<file path="src/rtl/output_stage.sv">
// Multi-channel router output stage: each channel pops its egress FIFO, registers
// the word and holds it on a req/ack handshake, with ack timeout and transfer counters.
module output_stage #(
  parameter int NUM_CH    = 4,
  parameter int DATA_W    = 8,
  parameter int TIMEOUT_W = 8,
  parameter int CNT_W     = 16
) (
  input  logic                     clk,
  input  logic                     rst_n,
  input  logic [NUM_CH-1:0]        ch_en,
  input  logic [TIMEOUT_W-1:0]     timeout_cfg,
  input  logic [NUM_CH-1:0]        err_clr,
  input  logic [NUM_CH-1:0]        fifo_empty,
  output logic [NUM_CH-1:0]        fifo_pop,
  input  logic [NUM_CH*DATA_W-1:0] fifo_data,
  output logic [NUM_CH*DATA_W-1:0] data_out,
  output logic [NUM_CH-1:0]        data_out_req,
  input  logic [NUM_CH-1:0]        data_out_ack,
  output logic [NUM_CH-1:0]        timeout_err,
  output logic [NUM_CH*CNT_W-1:0]  xfer_cnt
);

  localparam logic [1:0] ST_IDLE = 2'd0;
  localparam logic [1:0] ST_LOAD = 2'd1;
  localparam logic [1:0] ST_REQ  = 2'd2;
  localparam logic [1:0] ST_ERR  = 2'd3;

  for (genvar g = 0; g < NUM_CH; g++) begin : g_ch
    logic [1:0]           state;
    logic [DATA_W-1:0]    data_q;
    logic                 req_q;
    logic                 err_q;
    logic [TIMEOUT_W-1:0] wait_q;
    logic [TIMEOUT_W-1:0] wait_inc;
    logic [CNT_W-1:0]     cnt_q;
    logic                 can_pop;
    logic                 acked;
    logic                 timed_out;

    assign can_pop  = ch_en[g] & ~fifo_empty[g];
    assign acked    = (state == ST_REQ) & data_out_ack[g];
    assign wait_inc = (&wait_q) ? wait_q : wait_q + 1'b1;
    // Compared with >= so a timeout_cfg lowered mid-wait fires immediately.
    assign timed_out = (timeout_cfg != '0) && (wait_inc >= timeout_cfg);

    // The pop is combinational so the FIFO word arrives exactly in LOAD.
    assign fifo_pop[g] = rst_n & can_pop & ((state == ST_IDLE) | acked);

    always_ff @(posedge clk) begin
      if (!rst_n) begin
        state  <= ST_IDLE;
        data_q <= '0;
        req_q  <= 1'b0;
        err_q  <= 1'b0;
        wait_q <= '0;
        cnt_q  <= '0;
      end else begin
        case (state)
          ST_IDLE: begin
            if (can_pop) state <= ST_LOAD;
          end
          ST_LOAD: begin
            data_q <= fifo_data[g*DATA_W +: DATA_W];
            req_q  <= 1'b1;
            wait_q <= '0;
            state  <= ST_REQ;
          end
          ST_REQ: begin
            // Ack takes priority over a timeout landing in the same cycle.
            if (data_out_ack[g]) begin
              req_q <= 1'b0;
              if (!(&cnt_q)) cnt_q <= cnt_q + 1'b1;
              state <= can_pop ? ST_LOAD : ST_IDLE;
            end else begin
              wait_q <= wait_inc;
              if (timed_out) begin
                req_q <= 1'b0;
                err_q <= 1'b1;
                state <= ST_ERR;
              end
            end
          end
          ST_ERR: begin
            if (err_clr[g]) begin
              err_q <= 1'b0;
              state <= ST_IDLE;
            end
          end
          default: state <= ST_IDLE;
        endcase
      end
    end

    assign data_out[g*DATA_W +: DATA_W] = data_q;
    assign data_out_req[g]              = req_q;
    assign timeout_err[g]               = err_q;
    assign xfer_cnt[g*CNT_W +: CNT_W]   = cnt_q;
  end

endmodule

</file>
<file path="config.mk">
export PLATFORM = asap7
export DESIGN_NAME = output_stage
export DESIGN_NICKNAME = d
export VERILOG_FILES = /design/src/rtl/output_stage.sv
export SDC_FILE = /design/constraint.sdc
export NUM_CORES = 1
export LEC_CHECK = 0
export ABC_CLOCK_PERIOD_IN_PS = 600
export BUFFER_PORTS_ARGS = -buffer_cell BUFx2_ASAP7_75t_R
export CAP_MARGIN = 20
export CORE_UTILIZATION = 41
export CORNER = TC
export DETAILED_ROUTE_END_ITERATION = 16
export GPL_ROUTABILITY_DRIVEN = 0
export GPL_TIMING_DRIVEN = 0
export PLACE_DENSITY_LB_ADDON = 0.25
export REMOVE_ABC_BUFFERS = 1
export SKIP_LAST_GASP = 1
export SYNTH_ARGS = -nofsm -noshare
export SYNTH_HDL_FRONTEND = slang
export SYNTH_SLANG_ARGS = --single-unit
</file>
<file path="constraint.sdc">
# times in ps, capacitances in fF
create_clock -name clk -period 600 [get_ports clk]
set_input_delay 120 -clock clk [delete_from_list [all_inputs] [get_ports clk]]
set_output_delay 120 -clock clk [all_outputs]
set_load 1 [all_outputs]
</file>
<file path="asap7_excerpts/config.mk">
# Excerpt of asap7/config.mk
# The design's config.mk overrides what is set with ?=.
export DONT_USE_CELLS          = *x1p*_ASAP7* *xp*_ASAP7*
export DONT_USE_CELLS          += SDF* ICG*
export MIN_ROUTING_LAYER       ?= M2
export MIN_CLK_ROUTING_LAYER   ?= M4
export MAX_ROUTING_LAYER       ?= M7
</file>
<file path="asap7_excerpts/tech.lef">
# Excerpt of asap7/lef/asap7_tech_1x_201209.lef
LAYER M2
  TYPE ROUTING ;
  DIRECTION HORIZONTAL ;
  WIDTH 0.018 ;
  PITCH 0.045 0.036 ;
END M2
LAYER M3
  TYPE ROUTING ;
  DIRECTION VERTICAL ;
  PITCH 0.036 ;
  WIDTH 0.018 ;
END M3
LAYER M4
  TYPE ROUTING ;
  DIRECTION HORIZONTAL ;
  PITCH 0.048 ;
  WIDTH 0.024 ;
END M4
LAYER M5
  TYPE ROUTING ;
  DIRECTION VERTICAL ;
  PITCH 0.048 ;
  WIDTH 0.024 ;
END M5
LAYER M6
  TYPE ROUTING ;
  DIRECTION HORIZONTAL ;
  PITCH 0.064 ;
  WIDTH 0.032 ;
END M6
LAYER M7
  TYPE ROUTING ;
  DIRECTION VERTICAL ;
  PITCH 0.064 ;
  WIDTH 0.032 ;
  TYPE ROUTING ;
  DIRECTION VERTICAL ;
END M7
# Excerpt of asap7/lef/asap7sc7p5t_28_R_1x_220121a.lef
SITE asap7sc7p5t
  CLASS CORE ;
  SIZE 0.054 BY 0.270 ;
END asap7sc7p5t
</file>
<file path="asap7_excerpts/setRC.tcl">
# Excerpt of asap7/setRC.tcl
# Resistance in kohm and capacitance in fF, per um of wire. Final timing uses extracted values instead.
set_layer_rc -layer M2 -resistance 4.62311E-02 -capacitance 1.84542E-01
set_layer_rc -layer M3 -resistance 3.63251E-02 -capacitance 1.53955E-01
set_layer_rc -layer M4 -resistance 2.03083E-02 -capacitance 1.89434E-01
set_layer_rc -layer M5 -resistance 1.93005E-02 -capacitance 1.71593E-01
set_layer_rc -layer M6 -resistance 1.18619E-02 -capacitance 1.76146E-01
set_layer_rc -layer M7 -resistance 1.25311E-02 -capacitance 1.47030E-01
set_wire_rc -signal -resistance 3.23151E-02 -capacitance 1.73323E-01
set_wire_rc -clock -resistance 5.13971E-02 -capacitance 1.44549E-01
</file>
<file path="asap7_excerpts/cells.lib">
/* Parts of the Liberty data used for synthesis and timing (excerpt, values as in the source).
   Cells: for some kinds of gate, the type with the most instances after synthesis of run 1. Some
   cells of the worst setup path after layout of run 1 are included. Delay tables are given for some
   arcs of that path. Where several tables fit an arc's edges, the slowest sets its delay; tables
   that set no delay on this path are left out. The other tables are samples, cut to their first
   index points. Units and nominal conditions, the same in each file, are given once. Other cells,
   attributes and tables are omitted. */
/* asap7/lib/NLDM/asap7sc7p5t_AO_RVT_TT_nldm_211120.lib.gz */
library (asap7sc7p5t_AO_RVT_TT_nldm_211120) {
  delay_model : table_lookup;
  capacitive_load_unit (1,ff);
  leakage_power_unit : "1pW";
  time_unit : "1ps";
  voltage_unit : "1V";
  nom_temperature : 25;
  nom_voltage : 0.7;
  operating_conditions (PVT_0P7V_25C) {
    process : 1;
    temperature : 25;
    voltage : 0.7;
  }
  lu_table_template (delay_template_7x7_x1) {
    variable_1 : input_net_transition;
    variable_2 : total_output_net_capacitance;
  }
  cell (AO21x1_ASAP7_75t_R) {
    area : 0.08748;
    leakage_power () {
      value : 121.333;
    }
    pin (Y) {
      direction : output;
      function : "(A1 * A2) + (B)";
      max_capacitance : 46.08;
      timing () {
        related_pin : "B";
        timing_sense : positive_unate;
        timing_type : combinational;
        when : "(!A1 * A2)";
        cell_rise (delay_template_7x7_x1) {
          index_1 ("5, 10, 20, 40, 80, 160, 320");
          index_2 ("0.72, 1.44, 2.88, 5.76, 11.52, 23.04, 46.08");
          values ( \
            "13.7514, 16.8361, 22.6744, 34.1131, 56.8478, 102.229, 192.947", \
            "15.5146, 18.6053, 24.4576, 35.9069, 58.6537, 104.035, 194.757", \
            "18.483, 21.5831, 27.4473, 38.9215, 61.6826, 107.088, 197.803", \
            "22.6296, 25.7789, 31.7062, 43.225, 65.9805, 111.4, 202.116", \
            "28.2606, 31.4882, 37.377, 48.9099, 71.7842, 117.224, 207.939", \
            "35.554, 38.9825, 44.9759, 56.4801, 79.2972, 124.937, 215.767", \
            "44.4972, 48.3504, 54.6345, 66.1689, 88.9844, 134.457, 225.524" \
          );
        }
      }
    }
    pin (A1) {
      direction : input;
      capacitance : 0.556025;
    }
    pin (A2) {
      direction : input;
      capacitance : 0.57002;
    }
    pin (B) {
      direction : input;
      capacitance : 0.570737;
    }
  }
}
/* asap7/lib/NLDM/asap7sc7p5t_INVBUF_RVT_TT_nldm_220122.lib.gz */
library (asap7sc7p5t_INVBUF_RVT_TT_nldm_211120) {
  lu_table_template (delay_template_7x7_x1) {
    variable_1 : input_net_transition;
    variable_2 : total_output_net_capacitance;
  }
  power_lut_template (power_template_7x7_x1) {
    variable_1 : input_transition_time;
    variable_2 : total_output_net_capacitance;
  }
  cell (BUFx2_ASAP7_75t_R) {
    area : 0.0729;
    pin (Y) {
      direction : output;
      function : "A";
      max_capacitance : 92.16;
      timing () {
        related_pin : "A";
        timing_sense : positive_unate;
        timing_type : combinational;
        cell_rise (delay_template_7x7_x1) {
          index_1 ("5, 10, 20, 40, 80, 160, 320");
          index_2 ("1.44, 2.88, 5.76, 11.52, 23.04, 46.08, 92.16");
          values ( \
            "17.1391, 20.4947, 26.5415, 38.1179, 60.9729, 106.576, 197.685", \
            "18.9382, 22.2233, 28.3809, 39.8884, 62.7182, 108.327, 199.436", \
            "22.2077, 25.515, 31.5351, 43.0399, 65.9169, 111.526, 202.637", \
            "27.6291, 31.04, 37.1229, 48.6769, 71.4952, 117.088, 208.215", \
            "34.9755, 38.488, 44.615, 56.2311, 79.1033, 124.755, 215.846", \
            "44.65, 48.4698, 54.6971, 66.3408, 89.2373, 135.164, 226.117", \
            "56.8816, 61.3067, 67.9985, 79.7046, 102.412, 148.057, 239.265" \
          );
        }
      }
    }
    pin (A) {
      direction : input;
      capacitance : 0.534279;
    }
  }
  cell (INVx1_ASAP7_75t_R) {
    area : 0.04374;
    leakage_power () {
      value : 51.1588;
    }
    pin (Y) {
      direction : output;
      function : "!A";
      max_capacitance : 46.08;
      timing () {
        related_pin : "A";
        timing_sense : negative_unate;
        timing_type : combinational;
        cell_rise (delay_template_7x7_x1) {
          index_1 ("5, 10, 20, 40, 80, 160, 320");
          index_2 ("0.72, 1.44, 2.88, 5.76, 11.52, 23.04, 46.08");
          values ( \
            "6.90715, 9.84125, 15.5755, 26.9756, 49.6911, 95.0852, 185.841", \
            "8.69936, 11.6159, 17.3129, 28.738, 51.4415, 96.774, 187.526", \
            "11.5932, 15.2686, 21.1646, 32.4575, 55.0418, 100.506, 191.151", \
            "15.6899, 20.6986, 28.2361, 39.9619, 62.513, 107.798, 198.791", \
            "21.0838, 28.1233, 38.7407, 54.3196, 77.9532, 123.03, 213.516", \
            "28.5652, 38.3047, 53.061, 74.7708, 106.1, 154.007, 243.749", \
            "38.8422, 52.0426, 72.259, 102.852, 146.785, 210.057, 305.864" \
          );
        }
      }
      internal_power () {
        related_pin : "A";
        rise_power (power_template_7x7_x1) {
          index_1 ("5, 10");
          index_2 ("0.72, 1.44, 2.88");
          values ( \
            "0.121576, 0.124757, 0.126906", \
            "0.116237, 0.119238, 0.120157" \
          );
        }
      }
    }
    pin (A) {
      direction : input;
      capacitance : 0.619928;
    }
  }
}
/* asap7/lib/NLDM/asap7sc7p5t_SEQ_RVT_TT_nldm_220123.lib */
library (asap7sc7p5t_SEQ_RVT_TT_nldm_220123) {
  power_lut_template (passive_power_template_7x1) {
    variable_1 : input_transition_time;
  }
  cell (DFFHQNx1_ASAP7_75t_R) {
    area : 0.2916;
    leakage_power () {
      value : 229.737;
    }
    pin (QN) {
      direction : output;
      function : "IQN";
      max_capacitance : 46.08;
    }
    pin (CLK) {
      direction : input;
      capacitance : 0.474736;
      internal_power () {
        when : "(!D * !QN)";
        fall_power (passive_power_template_7x1) {
          index_1 ("5, 10, 20");
          values ( \
            "0.573837, 0.570405, 0.564506" \
          );
        }
      }
    }
    pin (D) {
      direction : input;
      capacitance : 0.558822;
    }
    ff (IQN,IQNN) {
      clocked_on : "CLK";
      next_state : "!D";
    }
  }
}
/* asap7/lib/NLDM/asap7sc7p5t_SIMPLE_RVT_TT_nldm_211120.lib.gz */
library (asap7sc7p5t_SIMPLE_RVT_TT_nldm_211120) {
  cell (OR3x1_ASAP7_75t_R) {
    area : 0.08748;
    leakage_power () {
      value : 98.7865;
    }
    pin (Y) {
      direction : output;
      function : "(A) + (B) + (C)";
      max_capacitance : 46.08;
    }
    pin (A) {
      direction : input;
      capacitance : 0.591509;
    }
    pin (B) {
      direction : input;
      capacitance : 0.553062;
    }
    pin (C) {
      direction : input;
      capacitance : 0.553348;
    }
  }
}
</file>
== Use of the excerpt's cells after synthesis of run 1 ==
Instances and area
  INVx1: count 155, total area 6.780 µm²
  DFFHQNx1: count 144, total area 41.990 µm²
  AO21x1: count 73, total area 6.386 µm²
  OR3x1: count 66, total area 5.774 µm²
  BUFx2: count 63, total area 4.593 µm²
  types not in the excerpt (28): count 486, total area 52.211 µm²
  all cells: count 987, total area 117.734 µm²

== Slew, load and delay along the final worst setup path of run 1 ==
Loads are pin plus wire capacitance. Wire resistance can move a delay away from a plain table lookup.
Start of the path
  path type: reg2out
  clock arrival at the launching flip-flop: 83.3 ps
Arc by arc
  DFFHQNx1: arc CLK->QN, edge in and out rise->fall, wire delay to the input 0.0 ps, input transition 14.9 ps, output load 10.09 fF, arc delay 89.1 ps
  INVx1: arc A->Y, edge in and out fall->rise, wire delay to the input 1.1 ps, input transition 86.5 ps, output load 4.37 fF, arc delay 48.0 ps
  AND3x1: arc B->Y, edge in and out rise->rise, wire delay to the input 0.2 ps, input transition 60.0 ps, output load 2.98 fF, arc delay 43.9 ps
  AO21x1: arc B->Y, edge in and out rise->rise, wire delay to the input 0.2 ps, input transition 33.6 ps, output load 0.64 fF, arc delay 21.0 ps
  AND3x1: arc C->Y, edge in and out rise->rise, wire delay to the input 0.1 ps, input transition 12.4 ps, output load 0.86 fF, arc delay 25.4 ps
  BUFx2: arc A->Y, edge in and out rise->rise, wire delay to the input 0.1 ps, input transition 15.0 ps, output load 1.12 fF, arc delay 19.8 ps
End of the path
  arrival time: 332.2 ps
  data required time: 480.0 ps
  slack: 147.8 ps

==> results of run 1 <==
cell type report:
cell class	instances	area (µm²)
sequential	144	41.99
inverter	155	6.794
clock inverter	4	0.3353
multi-input combinational	621	63.96
clock buffer	27	5.438
timing repair buffer	168	13.01
fill	1493	147.8
tap	124	3.616
registers in the layout (all words and copies together) (netlist names):
name and flops:
g_ch.cnt_q 64, g_ch.req_q 4, g_ch.wait_q 32, g_ch.data_q 32, g_ch.state 8, g_ch.err_q 4
layer usage:
metal  global-route usage  share of wire  wire length, µm  vias to the layer above
M7                      0              0                0                        -
M6                      0              0                0                        0
M5                0.02274          0.035               78                        0
M4                0.02738          0.077              174                      100
M3                 0.1424           0.45             1023                      408
M2                 0.1802           0.43              981                     4541
M1                      -              -                -                     3598
placed cells by master, fill, tap and decap left out, types with 39 or more instances in the layout:
cell type / n
INVx1: 154
OA21x2: 49
OR3x1: 66
BUFx2: 164
DFFHQNx1: 144
AND2x2: 46
AND3x1: 50
OA211x2: 61
AO21x1: 73
NAND2x1: 39
logic make-up (layout without fill, tap and decap cells):
kind of cell	count (synthesis)	after routing	share of synthesized area
AOI/OAI and AO/OA	260	260	0.2414
xor gates and xnor gates	32	32	0.04359
adders and majority gates	6	6	0.006687
buffers and inverters	222	354	0.1001
DFF	144	144	0.3567
and+or+nand+nor	323	323	0.2516
through the flow:
step                      utilization  total power [W]  cell area (µm²)  setup slack [ps]
after detailed placement       0.4572        0.0003982            129.4             153.3
final                          0.4776        0.0006913            135.1             147.8
after floorplan                     -        0.0003688            112.7             189.4
after global routing           0.4776        0.0007099            135.1             131.5
after CTS                      0.4776        0.0006977            135.1             145.6
after global placement         0.4537        0.0003962            128.4            -66.38
where the power goes:
part	switching, W	internal [W]	leakage, nW
Sequential	0.00000784	0.000300	31.7
Clock	0.000114	0.000188	8.45
Combinational	0.0000389	0.0000419	93.1
worst min-delay path by stage:
| stage | start | end | slack (ps) | cells after the start |
|---|---|---|---|---|
| final | g_ch[2].state[0]$_SDFFE_PN0P_ | g_ch[2].state[1]$_SDFFE_PN0P_ | 64 | 1 |
| after global routing | fifo_data[26] | g_ch[3].data_q[2]$_SDFFE_PN0P_ | 60 | 2 |
| after CTS | fifo_data[26] | g_ch[3].data_q[2]$_SDFFE_PN0P_ | 62 | 2 |
| after detailed placement | g_ch[2].state[0]$_SDFFE_PN0P_ | g_ch[2].state[1]$_SDFFE_PN0P_ | 68 | 1 |
| after global placement | g_ch[3].err_q$_SDFFE_PN0P_ | g_ch[3].err_q$_SDFFE_PN0P_ | 67 | 2 |
| after floorplan | g_ch[3].err_q$_SDFFE_PN0P_ | g_ch[3].err_q$_SDFFE_PN0P_ | 64 | 2 |
==> flow_summary.ini, run 1 <==
[logic_synthesis]
async_reset_ff_frac = 0
yosysUniqueCellTypes = 33
synth_seq_area_share = 0.3567
synth_area_um2 = 117.7
avgSynthCellArea_um2 = 0.1193
synth_common_cells = 155 x INVx1, 144 x DFFHQNx1, 73 x AO21x1, 66 x OR3x1, 63 x BUFx2
synth-warning-count = 1
yosysTopAreaCell = DFFHQNx1
synth_most_common_cell = INVx1
ys_top_cells_by_area = DFFHQNx1 36%, OA211x2 6.0%, INVx1 5.8%
synth_seq_cells = 144
synth_ff_type = DFFHQNx1
synth_top_area_frac = 0.3567
syn_inst = 987

[layout]
nets = 1165
n_antenna_cell = 0
final_layout_size_suffix_gt1_frac = 0.3789
finalNonFillerCells = 1243
syn2layout_area_growth_pct = 14.79

[timing]
tns_ps = 0
fin_crit_ps = 452.2
slew_headroom = 0.5917
skew_ps = 5.581
setup_viol = 0
hold_violations = 0
post-route-period-util = 0.7537
rsz0062_at_grt = no
worstMarginPinSlew_ps = 130.7
hold_ws_ps = 64.06
fmax_ghz = 2.211
slew_viol_final = 0

[critical_path]
slowest_delay_ps = 89
cp.arrival_ps = 332
r2r_end = g_ch[3].req_q$_SDFFE_PN0P_
path_max_fanout = 13
r2r_start = g_ch[3].wait_q[0]$_SDFFE_PN0P_
cp.required_ps = 480
cp.depth = 5
cp_cell_sequence = INVx1, AND3x1, AO21x1, AND3x1, BUFx2
crit_top_cell = AND3x1
crit_type = reg2out
setup.worst_path.start = g_ch[1].state[1]$_SDFFE_PN0P_
crit_path_end_kind = primary output
cp_slowest_cell = DFFHQNx1
critPathLaunchType = flop
path_delay_family = flip-flops
critPathBufInv = 2
crit_path_end = fifo_pop[1]
rr_worst_depth = 8
rrSetupSlack_ps = 153

[route]
drc_errors = 0
wl_per_cell_um = 1.816
drtIter0Drc = 192
first_pass_iters = 5
drt-total-wl_um = 2257
vias = 8647
via_per_inst = 6.957
antenna_left = 0

[clocking]
cts_tree = built
cts_buffer_depth = 2
htree_levels = 4
clkSinkCount = 144
postCtsSetupBuffers = 0
cts_resized = 0
cts_made_buffers = 17
cts_root_buf = BUFx4
cts.clk_slew.worst_paths_ps = 15
holdBufCountCts = 0
clkLatencyLatePin_ps = 85

[global_route]
grt_usage = 0.07597
overflow = 0
grt_pass1_vias = 8148
grt_pass1_wl_um = 3667
grt_max_degree = 50

[die]
rows = 62
die_x_um = 18.95
initial_utilization = 0.4161
ios = 166
die_y_um = 18.95
core_area_um2 = 282.9
die-area_um2 = 358.9

[place]
io_buffers = 165
dp_cells = 1212
hpwl_um = 1639

[flow_run]
maxCapViolCount = 0

[power_and_ir_drop]
powerDensity_nw_per_um2 = 5115
leakage_nw = 133.2
ir_drop_mv = 1.890

[worst_hold_path]
hp-class = reg2reg

[outcome]
status = finished, final reports clean
No activity file was read; power rests on OpenSTA's default activity.
==> run 2: changes to the inputs <==
Settings changed: ABC_CLOCK_PERIOD_IN_PS 600 to 430.
Clock period 600 ps to 430 ps, I/O delays scaled along.
==> flow_summary.ini, run 2 (synthesis results as in run 1) <==
[place]
hpwl_um = 1639
dp_slack_ps = -10.42
io_buffers = 165
placed_area_um2 = 129.4

[die]
die-area_um2 = 358.9
die_x_um = 18.95
initial_utilization = 0.4161
die_y_um = 18.95
core_area_um2 = 282.9
ios = 166
rows = 62

[critical_path]
crit_top_cell = OA211x2
rrSetupSlack_ps = 9
cp.required_ps = 507
slowest_delay_ps = 71
critPathLaunchType = flop
cp.arrival_ps = 498
path_delay_family = simple AND/OR/NAND/NOR gates
critPathBufInv = 0
crit_type = reg2reg
cp_cell_sequence = OR5x2, OA211x2, OR5x1, OA211x2, OA211x2, OR4x1, AND2x2, OA211x2
crit_path_end_kind = flop
cp_slowest_cell = OR5x2
path_max_fanout = 8

[clocking]
cts.clk_slew.worst_paths_ps = 17
clkLatencyLatePin_ps = 85
cts_made_buffers = 17
cts_tree = built
htree_levels = 4
clkSinkCount = 144
cts_root_buf = BUFx4
cts_buffer_depth = 2

[global_route]
grt_pass1_wl_um = 3666
overflow = 0
grt_max_degree = 50
grt_pass1_vias = 8147
grt_usage = 0.07595

[route]
drtIter0Drc = 197
vias = 8746
wl_per_cell_um = 1.816
first_pass_iters = 4
drc_errors = 0
via_per_inst = 6.986
antenna_left = 0
drt-total-wl_um = 2274

[timing]
tns_ps = 0
slew_viol_final = 0
hold_violations = 0
worstMarginPinSlew_ps = 129.9
skew_ps = 5.455
fin_ws_ps = 9.263
setup_viol = 0
post-route-period-util = 0.9785
fin_crit_ps = 420.7
rsz0062_at_grt = no
slew_headroom = 0.5942
fmax_ghz = 2.377

[layout]
reg.largest.list = g_ch.cnt_q: 64 flops, g_ch.data_q: 32 flops, g_ch.wait_q: 32 flops
nets = 1174
layout_commonest_cell = BUFx2
syn2layout_area_growth_pct = 15.57
regMostFlops = g_ch.cnt_q
final_layout_size_suffix_gt1_frac = 0.3918
n_antenna_cell = 0
largest_reg_flops = 64
fin_area_um2 = 136.1
fin_util = 0.4809
most-common-layout-cells = 164 x BUFx2, 154 x INVx1, 138 x DFFHQNx1, 73 x AO21x1, 65 x OR3x1

[outcome]
status = finished, final reports clean

[power_and_ir_drop]
p_sw_frac = 0.2327
p_sw_w = 0.0002246
ir_drop_mv = 2.567
p_clk_frac = 0.438
leakage_nw = 135.5
intPower_w = 0.0007403
p_comb_frac = 0.117
finalPower_w = 0.0009651
powerDensity_nw_per_um2 = 7093
pwr-share-seq = 0.445

[flow_run]
maxCapViolCount = 0

[worst_hold_path]
hp-class = in2reg
-- run 2: cell count changes in the layout (fill, tap and decap cells not counted) --
cell and change:
BUFx3 +9, DFFHQNx1 -6, OR5x1 -2, DFFHQNx2 +6, OR3x1 -1, OR5x2 +2
OR3x2 +1
-- run 2: power by group through the flow --
stage	combinational (W)	clock [W]	sequential [W]
global placement	0.000111	0	0.000442
detailed placement	0.000113	0	0.000442
floorplan	0.0000739	0	0.000441
finish	0.000113	0.000422	0.000429
CTS	0.000114	0.000430	0.000429
global route	0.000120	0.000442	0.000429
-- run 2: path summary, 6_finish.rpt --
check                                  from                              to  cells after the start
max reg2reg  g_ch[3].wait_q[0]$_SDFFE_PN0P_      g_ch[3].req_q$_SDFFE_PN0P_                      8
min                           fifo_data[29]  g_ch[3].data_q[5]$_SDFFE_PN0P_                      2
max          g_ch[3].wait_q[0]$_SDFFE_PN0P_      g_ch[3].req_q$_SDFFE_PN0P_                      8
min reg2reg   g_ch[2].state[0]$_SDFFE_PN0P_   g_ch[2].state[1]$_SDFFE_PN0P_                      1
-- run 2: per-layer routing --
| metal | wire length [µm] | track usage |
|---|---|---|
| M7 | 0 | 0 |
| M6 | 0 | 0 |
| M5 | 77 | 0.02274 |
| M4 | 169 | 0.02738 |
| M3 | 1032 | 0.1424 |
| M2 | 994 | 0.1801 |
-- run 2: timing repair --
action                                  CTS  global route
resized for setup                         3             6
endpoints found under the setup margin    3             7
setup buffers                             0             9
pin swaps                                 0             2
hold buffers                              0             0
-- run 2: metrics by stage --
stage	instances	hold slack (ps)
after global placement	1209	67.16
after floorplan	920	64.40
after global routing	1252	25.63
final	1252	32.19
after detailed placement	1212	67.61
after CTS	1243	28.38
-- run 2: layout make-up --
cell class	instances	area [µm²]
clock buffers	27	5.438
clock inverters	4	0.3353
fillers	1502	146.9
inverters	155	6.794
multi-input cells	621	64.01
flip-flops and latches	144	42.08
well taps	124	3.616
repair buffers	177	13.79
==> run 3: changes to the inputs <==
--- a/config.mk
+++ b/config.mk
@@ -16,4 +16,5 @@
 export PLACE_DENSITY_LB_ADDON = 0.25
 export REMOVE_ABC_BUFFERS = 1
+export SETUP_SLACK_MARGIN = 15.0
 export SKIP_LAST_GASP = 1
 export SYNTH_ARGS = -nofsm -noshare
==> constraint.sdc (replaced) <==
# times in ps, capacitances in fF
create_clock -name clk -period 430 [get_ports clk]
set_input_delay 64.5 -clock clk [delete_from_list [all_inputs] [get_ports clk]]
set_output_delay 64.5 -clock clk [all_outputs]
set_load 1 [all_outputs]
==> flow_summary.ini, run 3 (synthesis results as in run 1) <==
[critical_path]
slowest_delay_ps = 69
crit_type = reg2reg
path_max_fanout = 7
cp_slowest_cell = OR5x2
crit_path_end_kind = flop
cp.required_ps = 506
cp.arrival_ps = 485
critPathLaunchType = flop
path_delay_family = simple AND/OR/NAND/NOR gates
critPathBufInv = 0
cp_cell_sequence = OR5x2, OA211x2, OR5x1, OA211x2, OA211x2, OR4x1, AND2x2, OA211x2
crit_top_cell = OA211x2

[die]
ios = 166
die_y_um = 18.95
die_x_um = 18.95
die-area_um2 = 358.9
rows = 62
core_area_um2 = 282.9
initial_utilization = 0.4161

[clocking]
cts_made_buffers = 17
cts_root_buf = BUFx4
htree_levels = 4
cts_tree = built
clkLatencyLatePin_ps = 84
clkSinkCount = 144
cts_buffer_depth = 2
cts.clk_slew.worst_paths_ps = 17
holdBufCountCts = 0

[layout]
final_layout_size_suffix_gt1_frac = 0.3952
regMostFlops = g_ch.cnt_q
syn2layout_area_growth_pct = 15.81
n_antenna_cell = 0
fin_util = 0.4819
reg.largest.list = g_ch.cnt_q: 64 flops, g_ch.data_q: 32 flops, g_ch.wait_q: 32 flops
layout_commonest_cell = BUFx2
nets = 1177
largest_reg_flops = 64
most-common-layout-cells = 164 x BUFx2, 154 x INVx1, 139 x DFFHQNx1, 73 x AO21x1, 63 x OR3x1

[worst_hold_path]
hp-class = in2reg

[timing]
post-route-period-util = 0.9505
setup_viol = 0
slew_headroom = 0.5972
hold_violations = 0
rsz0062_at_grt = yes
fin_ws_ps = 21.27
hold_ws_ps = 10.90
slew_viol_final = 0
fin_crit_ps = 408.7
fmax_ghz = 2.447
skew_ps = 5.725
worstMarginPinSlew_ps = 128.9

[route]
wl_per_cell_um = 1.815
dr_wl_m4_um = 171
drtIter0Drc = 196
wl_m2_um = 990
first_pass_iters = 4
via_per_inst = 6.915
vias = 8678
antenna_left = 0
drt-total-wl_um = 2278
drc_errors = 0
dr_wl_m3_um = 1034

[global_route]
grt_max_degree = 50
grt_usage = 0.07620
grt_pass1_wl_um = 3682
grt_pass1_vias = 8195
overflow = 0

[power_and_ir_drop]
ir_drop_mv = 2.575
leakage_nw = 136.2
powerDensity_nw_per_um2 = 7080

[place]
dp_slack_ps = -10.42
io_buffers = 165
hpwl_um = 1639

[flow_run]
maxCapViolCount = 0

[outcome]
status = finished, final reports clean
## run 3: changes by cell type in the layout (fill, tap and decap cells not counted)
cell / before / now
BUFx3: 10 / 13
OR3x2: 1 / 3
DFFHQNx2: 6 / 5
DFFHQNx1: 138 / 139
OR5x2: 2 / 3
OR5x1: 9 / 8
OR3x1: 65 / 63
## run 3: path summary, 6_finish.rpt
check,startpoint,endpoint,slack [ps],cells after the start
worst min-delay path,fifo_data[29],g_ch[3].data_q[5]$_SDFFE_PN0P_,11,2
worst max-delay path,g_ch[3].wait_q[0]$_SDFFE_PN0P_,g_ch[3].req_q$_SDFFE_PN0P_,21,8
worst min register to register,g_ch[2].state[0]$_SDFFE_PN0P_,g_ch[2].state[1]$_SDFFE_PN0P_,64,1
worst max register to register,g_ch[3].wait_q[0]$_SDFFE_PN0P_,g_ch[3].req_q$_SDFFE_PN0P_,21,8
## run 3: through the flow
step                      total power (W)  cell area [µm²]  instances  TNS, ps
after CTS                       0.0009738            135.6       1247        0
final                           0.0009653            136.4       1255        0
after global routing            0.0009910            136.4       1255        0
after global placement          0.0005528            128.4       1209    -3059
after floorplan                 0.0005146            112.7        920        0
after detailed placement        0.0005555            129.4       1212   -24.42
## run 3: power by group
group          switching [W]  leakage, nW  internal, W
Combinational      0.0000550         95.8    0.0000589
Sequential         0.0000103         31.9     0.000419
Clock               0.000159         8.45     0.000263
## run 3: what timing repair did
item	CTS	global route
setup endpoints to repair	7	5
setup buffers	4	8
pin swaps	2	1
resized for setup	9	2
## run 3: worst reg2reg max path, stage delays in order, from the launching register on
cell      delay (ps)
DFFHQNx2          61
OR5x2             69
OA211x2           38
OR5x1             52
OA211x2           42
OA211x2           36
OR4x1             45
AND2x2            27
OA211x2           31
## run 3: cell type report
class                           count  area, µm²
Clock buffer                       27      5.438
Fill cell                        1492      146.6
Timing Repair Buffer              180      14.06
Inverter                          155      6.794
Clock inverter                      4     0.3353
Tap cell                          124      3.616
Sequential cell                   144      42.06
Multi-Input combinational cell    621      64.05
## run 3: layer usage
metal  track usage  part of all wire  vias up
M7               0                 0        -
M6               0                 0        0
M5         0.02308             0.036        0
M4         0.02673             0.075      105
M3          0.1438              0.45      393
M2          0.1801              0.43     4558
M1               -                 -     3622
